--- src/rtl/image_writer_if.sv ---
// Row-input and frame-buffer write bundle for image_writer.
// master: row producer / fb observer; slave: the writer.
interface image_writer_if #(
  parameter int NCOLS = 80
);
  logic [NCOLS-1:0] row_data;
  logic             row_valid;
  logic             row_ready;
  logic             clear_req;
  logic [6:0]       rowW;
  logic [6:0]       colW;
  logic             we;
  logic             dataW;
  logic [6:0]       cur_row;
  logic             row_done;

  modport master (
    output row_data, row_valid, clear_req,
    input  row_ready, rowW, colW, we,
    input  dataW, cur_row, row_done
  );

  modport slave (
    input  row_data, row_valid, clear_req,
    output row_ready, rowW, colW, we,
    output dataW, cur_row, row_done
  );
endinterface

--- src/rtl/image_writer.sv ---
// Serialises accepted rows (or a full clear) into 1-bit frame-buffer writes.
// Ports: clk, rstn (async active-low), bus (image_writer_if.slave).
module image_writer #(
  parameter int NCOLS = 80,
  parameter int NROWS = 60
) (
  input  logic           clk,
  input  logic           rstn,
  image_writer_if.slave  bus
);

  typedef enum logic [1:0] {
    IDLE,
    WRITE_ROW,
    CLEAR
  } state_t;

  localparam logic [6:0] LASTC = 7'(NCOLS - 1);
  localparam logic [6:0] LASTR = 7'(NROWS - 1);

  state_t           state_q;
  logic [NCOLS-1:0] row_q;
  logic [6:0]       rowW_q;
  logic [6:0]       colW_q;
  logic             we_q;
  logic             dataW_q;
  logic [6:0]       cur_row_q;
  logic             row_done_q;
  logic [6:0]       col_d;

  always_comb begin
    col_d = colW_q + 7'd1;
  end

  assign bus.row_ready = (state_q == IDLE) &&
                         !bus.clear_req;
  assign bus.rowW      = rowW_q;
  assign bus.colW      = colW_q;
  assign bus.we        = we_q;
  assign bus.dataW     = dataW_q;
  assign bus.cur_row   = cur_row_q;
  assign bus.row_done  = row_done_q;

  always_ff @(posedge clk or negedge rstn) begin
    if (!rstn) begin
      state_q    <= IDLE;
      row_q      <= '0;
      rowW_q     <= '0;
      colW_q     <= '0;
      we_q       <= 1'b0;
      dataW_q    <= 1'b0;
      cur_row_q  <= '0;
      row_done_q <= 1'b0;
    end else begin
      row_done_q <= 1'b0;
      unique case (state_q)
        IDLE: begin
          // clear has priority; row_valid stays pending
          if (bus.clear_req) begin
            state_q <= CLEAR;
            we_q    <= 1'b1;
            dataW_q <= 1'b0;
            rowW_q  <= '0;
            colW_q  <= '0;
          end else if (bus.row_valid) begin
            state_q <= WRITE_ROW;
            row_q   <= bus.row_data;
            we_q    <= 1'b1;
            rowW_q  <= cur_row_q;
            colW_q  <= '0;
            dataW_q <= bus.row_data[0];
          end
        end
        WRITE_ROW: begin
          if (colW_q == LASTC) begin
            state_q    <= IDLE;
            we_q       <= 1'b0;
            row_done_q <= 1'b1;
            cur_row_q  <= (cur_row_q == LASTR) ?
                          7'd0 : cur_row_q + 7'd1;
          end else begin
            colW_q  <= col_d;
            dataW_q <= row_q[col_d];
          end
        end
        CLEAR: begin
          if (colW_q != LASTC) begin
            colW_q <= col_d;
          end else if (rowW_q != LASTR) begin
            colW_q <= '0;
            rowW_q <= rowW_q + 7'd1;
          end else begin
            state_q    <= IDLE;
            we_q       <= 1'b0;
            cur_row_q  <= '0;
            row_done_q <= 1'b1;
          end
        end
        default: begin
          state_q <= IDLE;
          we_q    <= 1'b0;
        end
      endcase
    end
  end

endmodule

--- src/flat_wrapper.sv ---
// flat-port wrapper written by rule: the top's interface ports become plain ports
module image_writer_flat 
#(
  parameter int NCOLS = 80,
  parameter int NROWS = 60
)
  (clk, rstn, bus_row_data, bus_row_valid, bus_clear_req, bus_row_ready, bus_rowW, bus_colW, bus_we, bus_dataW, bus_cur_row, bus_row_done);
  image_writer_if #(.NCOLS(NCOLS)) bus_i ();
  input  logic clk;
  input  logic rstn;
  input wire logic [$bits(bus_i.row_data)-1:0] bus_row_data;
  input wire logic [$bits(bus_i.row_valid)-1:0] bus_row_valid;
  input wire logic [$bits(bus_i.clear_req)-1:0] bus_clear_req;
  output wire logic [$bits(bus_i.row_ready)-1:0] bus_row_ready;
  output wire logic [$bits(bus_i.rowW)-1:0] bus_rowW;
  output wire logic [$bits(bus_i.colW)-1:0] bus_colW;
  output wire logic [$bits(bus_i.we)-1:0] bus_we;
  output wire logic [$bits(bus_i.dataW)-1:0] bus_dataW;
  output wire logic [$bits(bus_i.cur_row)-1:0] bus_cur_row;
  output wire logic [$bits(bus_i.row_done)-1:0] bus_row_done;
  assign bus_i.row_data = bus_row_data;
  assign bus_i.row_valid = bus_row_valid;
  assign bus_i.clear_req = bus_clear_req;
  assign bus_row_ready = bus_i.row_ready;
  assign bus_rowW = bus_i.rowW;
  assign bus_colW = bus_i.colW;
  assign bus_we = bus_i.we;
  assign bus_dataW = bus_i.dataW;
  assign bus_cur_row = bus_i.cur_row;
  assign bus_row_done = bus_i.row_done;
  image_writer #(.NCOLS(NCOLS), .NROWS(NROWS)) u_core (.clk(clk), .rstn(rstn), .bus(bus_i));
endmodule
--- config.mk ---
export PLATFORM = asap7
export DESIGN_NAME = image_writer_flat
export DESIGN_NICKNAME = d
export VERILOG_FILES = /design/src/rtl/image_writer_if.sv /design/src/rtl/image_writer.sv /design/src/flat_wrapper.sv
export SDC_FILE = /design/constraint.sdc
export NUM_CORES = 1
export LEC_CHECK = 0
export ABC_AREA = 1
export CAP_MARGIN = 20
export CORE_UTILIZATION = 55
export CORNER = WC
export CTS_BUF_LIST = BUFx8_ASAP7_75t_R
export DETAILED_ROUTE_END_ITERATION = 16
export DONT_BUFFER_PORTS = 1
export GPL_TIMING_DRIVEN = 0
export PLACE_DENSITY_LB_ADDON = 0.2
export SLEW_MARGIN = 25
export SYNTH_ARGS = -nofsm -noshare
export SYNTH_HDL_FRONTEND = slang
export SYNTH_SLANG_ARGS = --single-unit
--- constraint.sdc ---
# times in ps, capacitances in fF
create_clock -name clk -period 500 [get_ports clk]
set_input_delay 25 -clock clk [delete_from_list [all_inputs] [get_ports clk]]
set_output_delay 25 -clock clk [all_outputs]
set_load 2 [all_outputs]
# After elaboration in Yosys (flattened, before gate mapping)

Cells that the tools add are included.

Bits in registers: 106
Logic and storage cells: 77
Memories kept: 0
Input bits: 84
Memory bits (read-only): 0
Output and inout bits: 25
Bits in writable memories: 0
Bits in latches: 0

Bitwise gates (word level): 1
$lt $le $gt $ge: 1
Multiplexer cells: 38
Reductions and logical operators: 13
Div/mod/pow operators: 0
Eq/ne operators: 13
Add/subtract/negate cells: 3
Shift-type cells: 0
$mul: 0

Operator list:

| cell                                                                 | number |
|---|---|
| 7-bit two-way mux                                                    | 13 |
| 7-bit one-hot mux with 2 select lines                                | 2 |
| 7-bit by 1-bit adder with 7-bit output, second input constant        | 3 |
| 7-bit one-hot mux with 3 select lines                                | 1 |
| 4-bit AND reduction                                                  | 4 |
| 1-bit two-way mux                                                    | 12 |
| 2-bit two-way mux                                                    | 5 |
| 7-bit by 8-bit < comparator with 1-bit output, second input constant | 1 |
| 1-bit binary-select mux with 7-bit select                            | 1 |
| 7-bit by 6-bit == test with 1-bit output, second input constant      | 1 |
| 7-bit == test, second input constant                                 | 1 |
| 7-bit by 6-bit != test with 1-bit output, second input constant      | 1 |
| 7-bit != test, second input constant                                 | 1 |
| 2-bit != test, second input constant                                 | 3 |
| 2-bit one-hot mux with 3 select lines                                | 1 |
| 3-bit AND reduction                                                  | 2 |
| 2-bit nonzero test                                                   | 3 |
| 2-bit by 1-bit != test with 1-bit output, second input constant      | 2 |
| 1-bit one-hot mux with 2 select lines                                | 2 |
| 3-bit by 1-bit != test with 1-bit output, second input constant      | 1 |
| 3-bit != test, second input constant                                 | 1 |
| 1-bit one-hot mux with 3 select lines                                | 1 |
| 3-bit nonzero test                                                   | 1 |
| 2-bit by 1-bit == test with 1-bit output, second input constant      | 1 |
| other kinds (5)                                                      | 5 |

# Longest topological paths before layout

Gate-level depths: netlist of the first run.

Depth in word-level cells: 5
Gate-level depth with buffers: 12

# Worst setup path after synthesis of the first run

OpenSTA, ideal clock, no wires.

Path kind: reg2reg
Start point: register u_core.colW_q[0] (netlist: u_core.bus.colW[0])
End point: register u_core.dataW_q (netlist: u_core.bus.dataW)
Setup slack: 24.2 ps
Cell stages (with the launch flop): 12
Required time: 463.8 ps
Setup time: 36.2 ps
Period minus slack after synthesis: 475.8 ps
Arrival: 439.6 ps
Path through: DFFASRHQNx1 -> BUFx6f -> INVx3 -> AOI21x1 -> NOR2x2 -> NAND2x1 -> NOR2x1 -> OAI21x1 -> NOR2x1 -> OAI21x1 -> NAND3x1 -> AOI21x1

Cells in the longest elaborated chain, start to end: 5
Elaborated cells on any way between the ends: 8
Classes of those cells: add/sub (1); eq/ne (2); mux (4); reduce/logical (1)

Ends and longest elaborated chain:

| item                                      | line               | text |
|---|---|---|
| start: declaration                        | image_writer.sv:24 | `logic [6:0] colW_q;` |
| start signal: assignment                  | image_writer.sv:82 | `colW_q <= col_d;` |
| start signal: assignment                  | image_writer.sv:88 | `colW_q <= col_d;` |
| 7-bit by 1-bit adder with 7-bit output    | image_writer.sv:32 | `col_d = colW_q + 7'd1;` |
| 1-bit binary-select mux with 7-bit select | image_writer.sv:83 | `dataW_q <= row_q[col_d];` |
| 1-bit two-way mux (not written as such)   | image_writer.sv:83 |  |
| 1-bit two-way mux                         | image_writer.sv:75 | `if (colW_q == LASTC) begin` |
| 1-bit one-hot mux with 2 select lines     | image_writer.sv:56 | `unique case (state_q)` |
| end signal: assignment                    | image_writer.sv:71 | `dataW_q <= bus.row_data[0];` |
| end signal: assignment                    | image_writer.sv:83 |  |
| end: declaration                          | image_writer.sv:26 | `logic dataW_q;` |

Parallel ways exist; a longest one is shown, timed or not. The select of a mux whose other input is x is not followed.
A chain may end at the register's enable or synchronous reset.

# Final worst setup path of the first run

Start point: register u_core.state_q[1]
End point: register u_core.row_q[63]

Cells in the longest elaborated chain, start to end: 2

Ends and longest elaborated chain:

| item                                 | line               | text |
|---|---|---|
| start: declaration                   | image_writer.sv:21 | `state_t state_q;` |
| start signal: assignment             | image_writer.sv:46 | `state_q <= IDLE;` |
| start signal: assignment             | image_writer.sv:60 | `state_q <= CLEAR;` |
| start signal: assignment             | image_writer.sv:66 | `state_q <= WRITE_ROW;` |
| 2-bit zero test                      | image_writer.sv:56 |  |
| 3-bit AND reduction (no source line) | n/a                |  |
| end signal: assignment               | image_writer.sv:67 | `row_q <= bus.row_data;` |
| end: declaration                     | image_writer.sv:22 | `logic [NCOLS-1:0] row_q;` |

Every way passes these cells.

==> key figures, run 1 <==
Yosys
  – Synth cell count leaders: NOR2x1, DFFASRHQNx1, AO21x1, INVx1, NAND2x1
  – Synth Warn #: 1
  – Cell taking the most area after synthesis: DFFASRHQNx1
  – Avg Cell Area, Syn: 0.141 um2
  – Synth top area share: 46.2%
  – Yosys cell types: 31
  – Area contributors post-synth: DFFASRHQNx1, NOR2x1, AO21x1
  – Ys async rst share: 100%
  – Syn Std Cell Area: just under 90 um2
  – #FFs+latches synth: 106
  – Most common cell in the netlist: NOR2x1
  – Cells after Synth: just over 600
  – Sequential-to-total area share from yosys stat: 46.2%
  – Dominant synthesized flop cell: DFFASRHQNx1

Clock network
  – Clock transition at the registers of the reported paths: 29 ps
  – # clock sinks: 106
  – Cts bufs inserted: 9
  – Clock tree buffer depth: 2
  – CTS tree: built
  – Clock latency on the worst-skew pair: 79 ps
  – CTS HTree Levels: 3
  – CTS Root Cell: BUFx8

Placed design
  – Post-DP Area: 94.2 um2
  – Placer Congestion: 0.573
  – Inst Count DP: roughly 800
  – DPL Wire Length: 1380 um
  – Place WS: -27.4 ps
  – Port Buffers: 0

Global route
  – Congestion Overflow GR: 0
  – GRT Total Usage: between 10 and 15%
  – First-pass GRT wire length: around 3100 um
  – Largest net degree at the start of global routing: 107
  – Vias in the first global route: 6510

STA
  – RSZ-0062 raised after global routing: no
  – Final clock period utilization by the worst path: 98.2%
  – Endpoints failing setup: 0
  – Slew @ Worst Pin: 214 ps
  – Final hold vios: 0
  – Clock Skew: 5.24 ps
  – Worst slew margin: between 30% and 40%
  – Fmax: 2040 MHz
  – Slew Limit Fails: 0
  – Final setup margin: about 9.0 ps
  – Final hold slack: 2.25 ps
  – Tmin final: 491 ps

Critical path
  – Setup crit end kind: register
  – Crit Path Max Fanout: 10
  – Crit path kind: reg2reg
  – R2r setup slk: 9 ps
  – Critical R2R Launch: u_core.state_q[1]
  – Worst EP arrival: roughly 540 ps
  – CP startpoint: u_core.state_q[1]
  – WP data required: approximately 550 ps
  – FF-to-FF End: u_core.row_q[63]
  – FF-to-FF path depth: 6
  – CP Launch Type: register

Layout
  – Ant diodes: 0
  – Post-layout util: 72.7%
  – Final Net Count: 1040
  – Area growth, synth to finish: 30.2%
  – Final instance area: 113 um2
  – Layout Cells excl Fill: 1053
  – # fillers: 808
  – Share of layout cells above drive strength 1: 33.8%

Floorplanning
  – Die area: about 210 um2
  – Overall die height: about 15 um
  – # IOs: 109
  – Total core area: 156 um2
  – Die W: approximately 15 um
  – Initial Utilization: between 50% and 60%
  – Row count: 46

Status
  – Outcome: finished clean

Power and ir drop
  – Net Sw Frac: 26.2%
  – Leak: approximately 1400 nW
  – Maximum vdd ir drop: 1.61 mV
  – Sequential share of power: 48.4%
  – Power share of the combinational group: between 9 and 10%
  – Switching Power: about 0.079 mW
  – P_int: 0.221 mW
  – Power Density: 2670 nW/um2
  – Clock power share: roughly two fifths

Worst hold path
  – Hold Crit Class: in2reg
  – Hold path cells: 3
  – Hold Crit Start: bus_row_data[73]
  – Worst Hold End: u_core.row_q[73]

Run
  – Max-Cap Viols: 0

Detailed routing
  – ANT nets after route: 0
  – DRT Wirelength: about 2000 um
  – Pre-antenna DRT Iters: 4
  – Via density: 6.57
  – Post-DR wirelength/cell: 1.94 um
  – Via count: 6915
  – DRC: 0
  – Initial DRC count: 107
## placed cells by master (no fill, tap or decap), types with 3 or more instances in the layout
cell / Yosys / layout
OAI21x1: 32 / 32
NAND2x2: 4 / 4
OA21x2: 13 / 13
AND2x2: 11 / 11
XOR2x2: 8 / 8
NOR2x2: 4 / 5
AOI21x1: 23 / 23
TIEHIx1: 1 / 106
INVx1: 59 / 56
AO21x1: 101 / 101
OAI22x1: 20 / 20
BUFx6f: 3 / 4
DFFASRHQNx1: 106 / 106
AO21x2: 3 / 3
OR3x1: 5 / 5
AO32x1: 7 / 7
BUFx2: 26 / 246
AND3x1: 31 / 31
BUFx8: 0 / 12
NOR3x1: 5 / 4
NOR2x1: 108 / 107
INVx2: 2 / 7
NAND2x1: 36 / 36
## repair_timing
action,in CTS,in global routing
endpoints found under the hold margin,189,29
setup endpoints to repair,6,7
hold buffers,169,40
pin swaps,2,1
setup buffers,5,9
## how the worst max path moves through the flow
stage                             to  slack, ps  cells past startpoint
floorplan           u_core.bus.dataW         24                     11
global placement    u_core.bus.dataW        -28                     11
detailed placement  u_core.bus.dataW        -27                     11
CTS                 u_core.bus.dataW          1                     11
global route        u_core.row_q[16]        0.1                      6
finish              u_core.row_q[63]          9                      6
## kinds of logic after synthesis
family                 count (synthesis)  synth area share, %
AO/OA/AOI/OAI                        200                 23.9
XOR/XNOR                               9                 1.66
buffers and inverters                 95                 6.33
flip-flops                           106                 46.2
other                                  1               0.0503
AND/OR/NAND/NOR                      206                 21.8
## state kept, by name, indices dropped and copies added (netlist names)
register,cells
u_core.bus.colW,7
u_core.bus.cur_row,7
u_core.bus.dataW,1
u_core.bus.rowW,7
u_core.bus.row_done,1
u_core.bus.we,1
u_core.row_q,80
u_core.state_q,2
## area by class of cell
type / count / area [um2] / area share (%)
Sequential cell: 106 / 40.2 / 35.5
Tap cell: 92 / 2.68 / 2.37
Timing Repair Buffer: 223 / 16.4 / 14.5
Tie cell: 106 / 4.64 / 4.10
Clock buffer: 11 / 1.92 / 1.70
Buffer: 31 / 2.62 / 2.32
Multi-Input combinational cell: 415 / 41.3 / 36.5
Clock inverter: 5 / 0.350 / 0.309
Inverter: 64 / 3.03 / 2.68
## routing by layer
layer / track usage (%) / share of wire, % / up-vias / routed length [um]
M4: 3.72 / 11 / 82 / 233
M7: 0 / 0 / - / 0
M1: - / - / 2608 / -
M3: 25.0 / 53 / 491 / 1080
M5: 2.98 / 3.4 / 0 / 70
M6: 0 / 0 / 0 / 0
M2: 24.3 / 32 / 3734 / 651
## worst max-delay path, stage by stage, from the launching register on
cell	delay [ps]
DFFASRHQNx1	122
AND3x1	51
BUFx2	47
AND2x2	62
BUFx2	68
BUFx2	64
AO21x1	40
## power groups by stage
| stage | clock (mW) | combinational [mW] | sequential [mW] |
|---|---|---|---|
| final | 0.126 | 0.0295 | 0.146 |
| after global routing | 0.132 | 0.0312 | 0.146 |
| after CTS | 0.126 | 0.0246 | 0.146 |
| after detailed placement | 0 | 0.00605 | 0.150 |
| after global placement | 0 | 0.00603 | 0.150 |
| after floorplan | 0 | 0.00594 | 0.150 |
## stage by stage
| step | total power, mW | setup TNS [ps] |
|---|---|---|
| 2_1_floorplan | 0.156 | 0 |
| 3_3_place_gp | 0.156 | -72.1 |
| 3_5_place_dp | 0.156 | -107 |
| 4_1_cts | 0.297 | 0 |
| 5_1_grt | 0.309 | 0 |
| 6_report | 0.302 | 0 |
Note: power is estimated with default switching activity, not from simulation.
==> run 2: changes to the inputs <==
--- a/config.mk
+++ b/config.mk
@@ -13,7 +13,7 @@
 export DETAILED_ROUTE_END_ITERATION = 16
 export DONT_BUFFER_PORTS = 1
 export GPL_TIMING_DRIVEN = 0
-export PLACE_DENSITY_LB_ADDON = 0.2
+export PLACE_DENSITY = 0.73
 export SLEW_MARGIN = 25
 export SYNTH_ARGS = -nofsm -noshare
 export SYNTH_HDL_FRONTEND = slang
==> run 2 against run 1 <==
  * Critical path depth is 4 higher
  * Die area is the same
  * Global-route usage barely moved
  * Via count grew 0.20%
  * Clock power shrank 8%
  * Clock-buffer cell count fell by 2
  * Sequential power hardly changed
  * First-iteration DRC count increased by 8.4%
  * Worst setup slack improved by 2.8 ps
==> key figures, run 2 (synthesis gave the netlist of run 1 again) <==
Status
  – Outcome: finished clean

Critical path
  – Delay-heaviest family, CP: simple AND/OR/NAND/NOR gates
  – CP Launch Type: register
  – WP buf/inv: 3 (unchanged)
  – Worst EP arrival: 542 ps (about the same)
  – Crit path kind: reg2reg
  – Crit Path Max Fanout: 8 (-2)
  – Setup crit end kind: register
  – Critical path cell sequence: BUFx4f > NOR2x1 > NAND2x2 > OR4x2 > INVx2 > NAND2x2 > INVx5 > NOR2x2 > NOR2x1 > AO21x2
  – Slowest CP cell: DFFASRHQNx1
  – WP data required: 553 ps (+4 ps)
  – CP max stage delay: 91 ps (-31 ps)

Detailed routing
  – WL M3: 1050 um (-3.1%)
  – Post-DR wirelength/cell: 1.88 um (-2.9%)
  – DRC: 0 (unchanged)
  – DRT Wirelength: 2010 um (-1.4%)
  – Wl on M2: 679 um (+4.3%)
  – Initial DRC count: 116 (+8.4%)
  – Pre-antenna DRT Iters: 4 (unchanged)
  – Via count: 6929 (+0.20%)
  – ANT nets after route: 0 (unchanged)
  – Via density: 6.48 (-1.4%)
  – M4 wire len: 219 um (-6.0%)

Layout
  – Post-layout util: 73.7% (+0.95 points)
  – Share of layout cells above drive strength 1: 35.0% (+1.2 points)
  – Most flop-heavy register: u_core.row_q
  – Area growth, synth to finish: 31.9%
  – Commonest non-fill, non-tap cell in the layout: BUFx2
  – Final Net Count: 1057 (+1.6%)
  – # fillers: 770 (-4.7%)
  – Commonest non-fill, non-tap cells in the layout: BUFx2, NOR2x1, DFFASRHQNx1, TIEHIx1, AO21x1
  – Largest register FFs: 80 (unchanged)
  – Final instance area: 115 um2 (+1.3%)
  – Ant diodes: 0 (unchanged)

Run
  – Max-Cap Viols: 0 (unchanged)

Global route
  – GRT Total Usage: 11.5% (-0.030 points)
  – Congestion Overflow GR: 0 (unchanged)
  – Largest net degree at the start of global routing: 107 (unchanged)
  – Vias in the first global route: 6439 (-1.1%)
  – First-pass GRT wire length: 3130 um (-0.57%)

Clock network
  – CTS HTree Levels: 3 (unchanged)
  – CTS tree: built
  – Clock transition at the registers of the reported paths: 28 ps (-2 ps)
  – CTS Root Cell: BUFx8
  – Clock latency on the worst-skew pair: 81 ps (+2 ps)
  – # clock sinks: 106 (unchanged)
  – Clock tree buffer depth: 2 (unchanged)
  – Cts bufs inserted: 9 (unchanged)

Placed design
  – DPL Wire Length: 1380 um (about the same)
  – Placer Congestion: 0.578 (+0.87%)
  – Port Buffers: 0 (unchanged)
  – Place WS: -27.6 ps (-0.157 ps)
  – Post-DP Area: 94.2 um2 (unchanged)

Power and ir drop
  – Sequential share of power: 49.6% (+1.2 points)
  – P_int: 0.213 mW (-3.6%)
  – Switching Power: 0.0789 mW (about the same)
  – Net Sw Frac: 26.9% (+0.71 points)
  – Clock power share: 39.5% (-2.4 points)
  – Power share of the combinational group: 10.8% (+1.0 points)
  – Maximum vdd ir drop: 1.30 mV (-19%)
  – Power after layout: 0.294 mW (-2.7%)
  – Leak: 1420 nW (+1.9%)
  – Power Density: 2560 nW/um2 (-3.9%)

Floorplanning
  – # IOs: 109 (unchanged)
  – Row count: 46 (unchanged)
  – Total core area: 156 um2 (unchanged)
  – Die area: 212 um2 (unchanged)
  – Die W: 14.6 um (unchanged)
  – Overall die height: 14.6 um (unchanged)
  – Initial Utilization: 55.8% (unchanged)

STA
  – Worst slew margin: 60.0% (+27 points)
  – Final clock period utilization by the worst path: 97.6% (-0.56 points)
  – Slew @ Worst Pin: 128 ps (-86.0 ps)
  – Fmax: 2050 MHz (+0.58%)
  – Final hold vios: 0 (unchanged)
  – Tmin final: 488 ps (-2.82 ps)
  – Slew Limit Fails: 0 (unchanged)
  – Clock Skew: 5.20 ps (-0.0342 ps)
  – Endpoints failing setup: 0 (unchanged)
  – Setup_tns: 0 ps (unchanged)
  – Final setup margin: 11.8 ps (+2.82 ps)

Worst hold path
  – Hold Crit Class: in2reg
## run 2: changes by cell type in the layout (fill, tap and decap cells not counted)
| cell | before | now |
|---|---|---|
| INVx3 | 2 | 3 |
| BUFx8 | 12 | 10 |
| INVx4 | 2 | 3 |
| BUFx2 | 246 | 258 |
| NOR2x1 | 107 | 106 |
| BUFx3 | 2 | 6 |
| NOR2x2 | 5 | 6 |
| INVx1 | 56 | 57 |
| BUFx24 | 0 | 1 |
| INVx5 | 2 | 1 |
## run 2: path summary, 6_finish.rpt
check | cells past startpoint | from | slack [ps] | end
setup / recovery | 10 | u_core.bus.colW[2] | 12 | u_core.bus.colW[5]
hold / removal | 3 | bus_row_data[0] | 8 | u_core.row_q[0]
setup reg to reg | 10 | u_core.bus.colW[2] | 12 | u_core.bus.colW[5]
hold reg to reg | 1 | u_core.bus.we | 83 | u_core.bus.we
max in group asynchronous | 5 | rstn | 341 | u_core.row_q[53]
min in group asynchronous | 4 | rstn | 23 | u_core.row_q[61]
## run 2: layout make-up
type	count	area [um2]	area share [%]
sequential	106	40.2	35.1
clock inverter	7	0.452	0.394
inverter	64	3.03	2.65
tap	92	2.68	2.34
timing repair buffer	240	18.0	15.7
multi-input combinational	415	41.4	36.1
tie	106	4.64	4.05
buffer	31	2.64	2.30
clock buffer	9	1.57	1.37
## run 2: tightest hold or removal path: cells and delay by family
kind | cells | cell delay, ps
buffers and inverters | 2 | 54
AOI/OAI and AO/OA | 1 | 32
## run 2: through the flow
step                hold WS [ps]  instances
finish                      7.57       1070
CTS                        -26.5       1004
floorplan                  -3.25        722
global placement            1.54        814
global route                1.52       1070
detailed placement          1.45        814
## run 2: metal layers
metal | GRT usage (%) | part of all wire (%) | up-vias
M1 | - | - | 2642
M2 | 25.4 | 34 | 3752
M6 | 0 | 0 | 0
M4 | 3.65 | 11 | 75
M3 | 24.2 | 52 | 460
M7 | 0 | 0 | -
M5 | 2.86 | 3.2 | 0
## run 2: what timing repair did
item,CTS,global route
endpoints found under the hold margin,189,82
pin swaps,2,2
setup endpoints to repair,6,6
hold buffers,169,54
setup buffers,5,11
## run 2: power groups by stage
| stage | combinational (mW) | sequential [mW] | clock [mW] |
|---|---|---|---|
| 2_1_floorplan | 0.00594 | 0.150 | 0 |
| 3_3_place_gp | 0.00603 | 0.150 | 0 |
| 3_5_place_dp | 0.00605 | 0.150 | 0 |
| 4_1_cts | 0.0246 | 0.146 | 0.117 |
| 5_1_grt | 0.0335 | 0.146 | 0.123 |
| 6_report | 0.0318 | 0.146 | 0.116 |
==> run 3: changes to the inputs <==
--- a/config.mk
+++ b/config.mk
@@ -7,13 +7,13 @@
 export LEC_CHECK = 0
 export ABC_AREA = 1
 export CAP_MARGIN = 20
-export CORE_UTILIZATION = 55
+export CORE_UTILIZATION = 59
 export CORNER = WC
 export CTS_BUF_LIST = BUFx8_ASAP7_75t_R
 export DETAILED_ROUTE_END_ITERATION = 16
 export DONT_BUFFER_PORTS = 1
 export GPL_TIMING_DRIVEN = 0
-export PLACE_DENSITY = 0.73
+export PLACE_DENSITY = 0.8
 export SLEW_MARGIN = 25
 export SYNTH_ARGS = -nofsm -noshare
 export SYNTH_HDL_FRONTEND = slang
==> constraint.sdc (replaced) <==
# times in ps, capacitances in fF
create_clock -name clk -period 400 [get_ports clk]
set_input_delay 20 -clock clk [delete_from_list [all_inputs] [get_ports clk]]
set_output_delay 20 -clock clk [all_outputs]
set_load 2 [all_outputs]
==> run 3 against run 2 <==
  * The run now ends with negative setup slack unresolved
  * Sequential share of layout area is 1.4 points lower
  * Clock-buffer cell count is 2 higher
  * Final cell count is 3.4% higher
  * First-iteration DRC count is 110% higher
  * Combinational power is 35% higher
  * Sequential power is 25% higher
  * Clock power is 37% higher
  * Critical path type unchanged
  * Largest cell class unchanged
==> key figures, run 3 (synthesis gave the netlist of run 1 again) <==
Status
  – Outcome: complete, but fails checks
  – Failing checks: negative setup slack

Floorplanning
  – Initial Utilization: 60.5% (+4.6 points)
  – Total core area: 144 um2 (-7.6%)
  – Die area: 200 um2 (-5.9%)
  – Die W: 14.1 um (-3.0%)
  – Overall die height: 14.1 um (-3.0%)
  – # IOs: 109 (unchanged)
  – Row count: 44 (-4.3%)

Clock network
  – CTS tree: built
  – Clock latency on the worst-skew pair: 81 ps (about the same)
  – Clock tree buffer depth: 2 (unchanged)
  – # clock sinks: 106 (unchanged)
  – Clock transition at the registers of the reported paths: 28 ps (about the same)
  – CTS HTree Levels: 3 (unchanged)
  – CTS Root Cell: BUFx8
  – Cts bufs inserted: 9 (unchanged)

Worst hold path
  – Worst Hold End: u_core.bus.rowW[5]
  – Hold path cells: 3 (unchanged)
  – Hold Crit Start: bus_clear_req
  – Hold Crit Class: in2reg

Detailed routing
  – DRC: 0 (unchanged)
  – Via count: 7538 (+8.8%)
  – Via density: 6.82 (+5.2%)
  – Post-DR wirelength/cell: 2.09 um (+11%)
  – DRT Wirelength: 2310 um (+15%)
  – ANT nets after route: 0 (unchanged)
  – Pre-antenna DRT Iters: 4 (unchanged)
  – Initial DRC count: 239 (+110%)

Power and ir drop
  – Leak: 1570 nW (+11%)
  – Power Density: 3220 nW/um2 (+26%)
  – Maximum vdd ir drop: 1.65 mV (+26%)

STA
  – Fmax: 2170 MHz (+5.9%)
  – Final clock period utilization by the worst path: 115% (+18 points)
  – Tmin final: 461 ps (-27.1 ps)
  – RSZ-0062 raised after global routing: yes
  – Final setup margin: -61.0 ps (-72.9 ps)
  – Slew Limit Fails: 0 (unchanged)
  – Worst slew margin: 57.9% (-2.1 points)
  – Clock Skew: 5.16 ps (-0.0375 ps)
  – Endpoints failing setup: 25 (+25)
  – Final hold slack: 5.46 ps (-2.12 ps)
  – Final hold vios: 0 (unchanged)
  – Slew @ Worst Pin: 135 ps (+6.57 ps)

Placed design
  – DPL Wire Length: 1380 um (-0.25%)
  – Inst Count DP: 810 (-0.49%)
  – Port Buffers: 0 (unchanged)
  – Post-DP Area: 94.2 um2 (about the same)
  – Placer Congestion: 0.603 (+4.3%)

Global route
  – First-pass GRT wire length: 3300 um (+5.5%)
  – Congestion Overflow GR: 0 (unchanged)
  – Vias in the first global route: 6731 (+4.5%)
  – GRT Total Usage: 13.2% (+1.7 points)
  – Largest net degree at the start of global routing: 104 (-2.8%)

Critical path
  – R2r setup slk: -61 ps (-73 ps)
  – Crit path kind: reg2reg
  – WP data required: 451 ps (-102 ps)
  – Slowest CP cell: DFFASRHQNx1
  – FF-to-FF path depth: 11 (+1)
  – CP Launch Type: register
  – CP max stage delay: 102 ps (+11 ps)
  – Crit Path Max Fanout: 4 (-4)
  – FF-to-FF End: u_core.bus.dataW
  – Critical path cell sequence: BUFx3 > NOR2x2 > NAND2x2 > BUFx6f > XOR2x2 > AOI21x1 > OAI21x1 > NOR2x1 > OAI21x1 > NAND3x1 > AOI21x1
  – Critical R2R Launch: u_core.bus.colW[0]
  – Setup crit end kind: register
  – Worst EP arrival: 512 ps (-29 ps)

Layout
  – Final instance area: 119 um2 (+4.1%)
  – Share of layout cells above drive strength 1: 38.5% (+3.5 points)
  – Post-layout util: 83.0% (+9.4 points)
  – Final Net Count: 1097 (+3.8%)
  – Largest register FFs: 80 (unchanged)
  – Commonest non-fill, non-tap cell in the layout: BUFx2
  – Layout Cells excl Fill: 1106 (+3.4%)
  – Most flop-heavy register: u_core.row_q
  – Commonest non-fill, non-tap cells in the layout: BUFx2, DFFASRHQNx1, TIEHIx1
  – Area growth, synth to finish: 37.3%
  – Ant diodes: 0 (unchanged)

Run
  – Max-Cap Viols: 0 (unchanged)
-- run 3: changes by cell type in the layout (fill, tap and decap cells not counted), sizes merged --
cell | before | now
AND2 | 11 | 12
BUF | 280 | 321
INV | 71 | 69
-- run 3: area by class of cell --
cell class	count	area [um2]
Tie cell	106	4.64
Fill cell	546	24.4
Multi-Input combinational cell	416	41.7
Inverter	64	3.13
Timing Repair Buffer	279	21.3
Buffer	31	3.50
Sequential cell	106	40.2
Clock inverter	5	0.335
Tap cell	88	2.57
Clock buffer	11	1.92
-- run 3: power by group --
| group | leakage [nW] | switching (mW) | total, mW | internal, mW |
|---|---|---|---|---|
| clock | 40.9 | 0.0827 | 0.159 | 0.0763 |
| combinational | 1250 | 0.0195 | 0.0430 | 0.0223 |
| sequential | 276 | 0 | 0.182 | 0.182 |
-- run 3: how the worst max path moves through the flow --
stage	start	end	slack, ps	cells past startpoint
final	u_core.bus.colW[0]	u_core.bus.dataW	-61	11
after global routing	u_core.bus.colW[0]	u_core.bus.colW[5]	-66	10
after CTS	u_core.bus.colW[0]	u_core.bus.colW[5]	-51	10
after detailed placement	u_core.bus.colW[0]	u_core.bus.dataW	-128	11
after global placement	u_core.bus.colW[0]	u_core.bus.dataW	-126	11
after floorplan	u_core.bus.colW[0]	u_core.bus.dataW	-73	11
-- run 3: critical path, delay by kind of cell, from the launching register on --
family / cells / cell delay (ps)
XOR/XNOR: 1 / 59
flip-flops: 1 / 102
AND/OR/NAND/NOR: 4 / 96
buffers and inverters: 2 / 75
AO/OA/AOI/OAI: 4 / 97
-- run 3: through the flow --
step	setup WS (ps)	power, mW	TNS [ps]
finish	-61.0	0.384	-1003
global route	-66.2	0.393	-1189
CTS	-50.5	0.373	-823
detailed placement	-128	0.194	-4652
global placement	-126	0.194	-4430
floorplan	-73.4	0.194	-1157
-- run 3: timing repair --
action | CTS | global route
hold endpoints to repair | 189 | 45
endpoints found under the setup margin | 103 | 102
setup buffers | 34 | 13
cloned | 1 | 2
hold buffers | 173 | 56
pin swaps | 17 | 14
-- run 3: per-layer routing --
layer / part of all wire [%] / wire length (um) / track usage, % / vias to the layer above
M2: 29 / 678 / 28.4 / 3965
M5: 4.3 / 99 / 4.12 / 5
M7: 0 / 0 / 0 / -
M1: - / - / - / 2723
M3: 52 / 1200 / 28.0 / 732
M6: 0 / 0 / 0 / 0
M4: 15 / 336 / 4.03 / 113
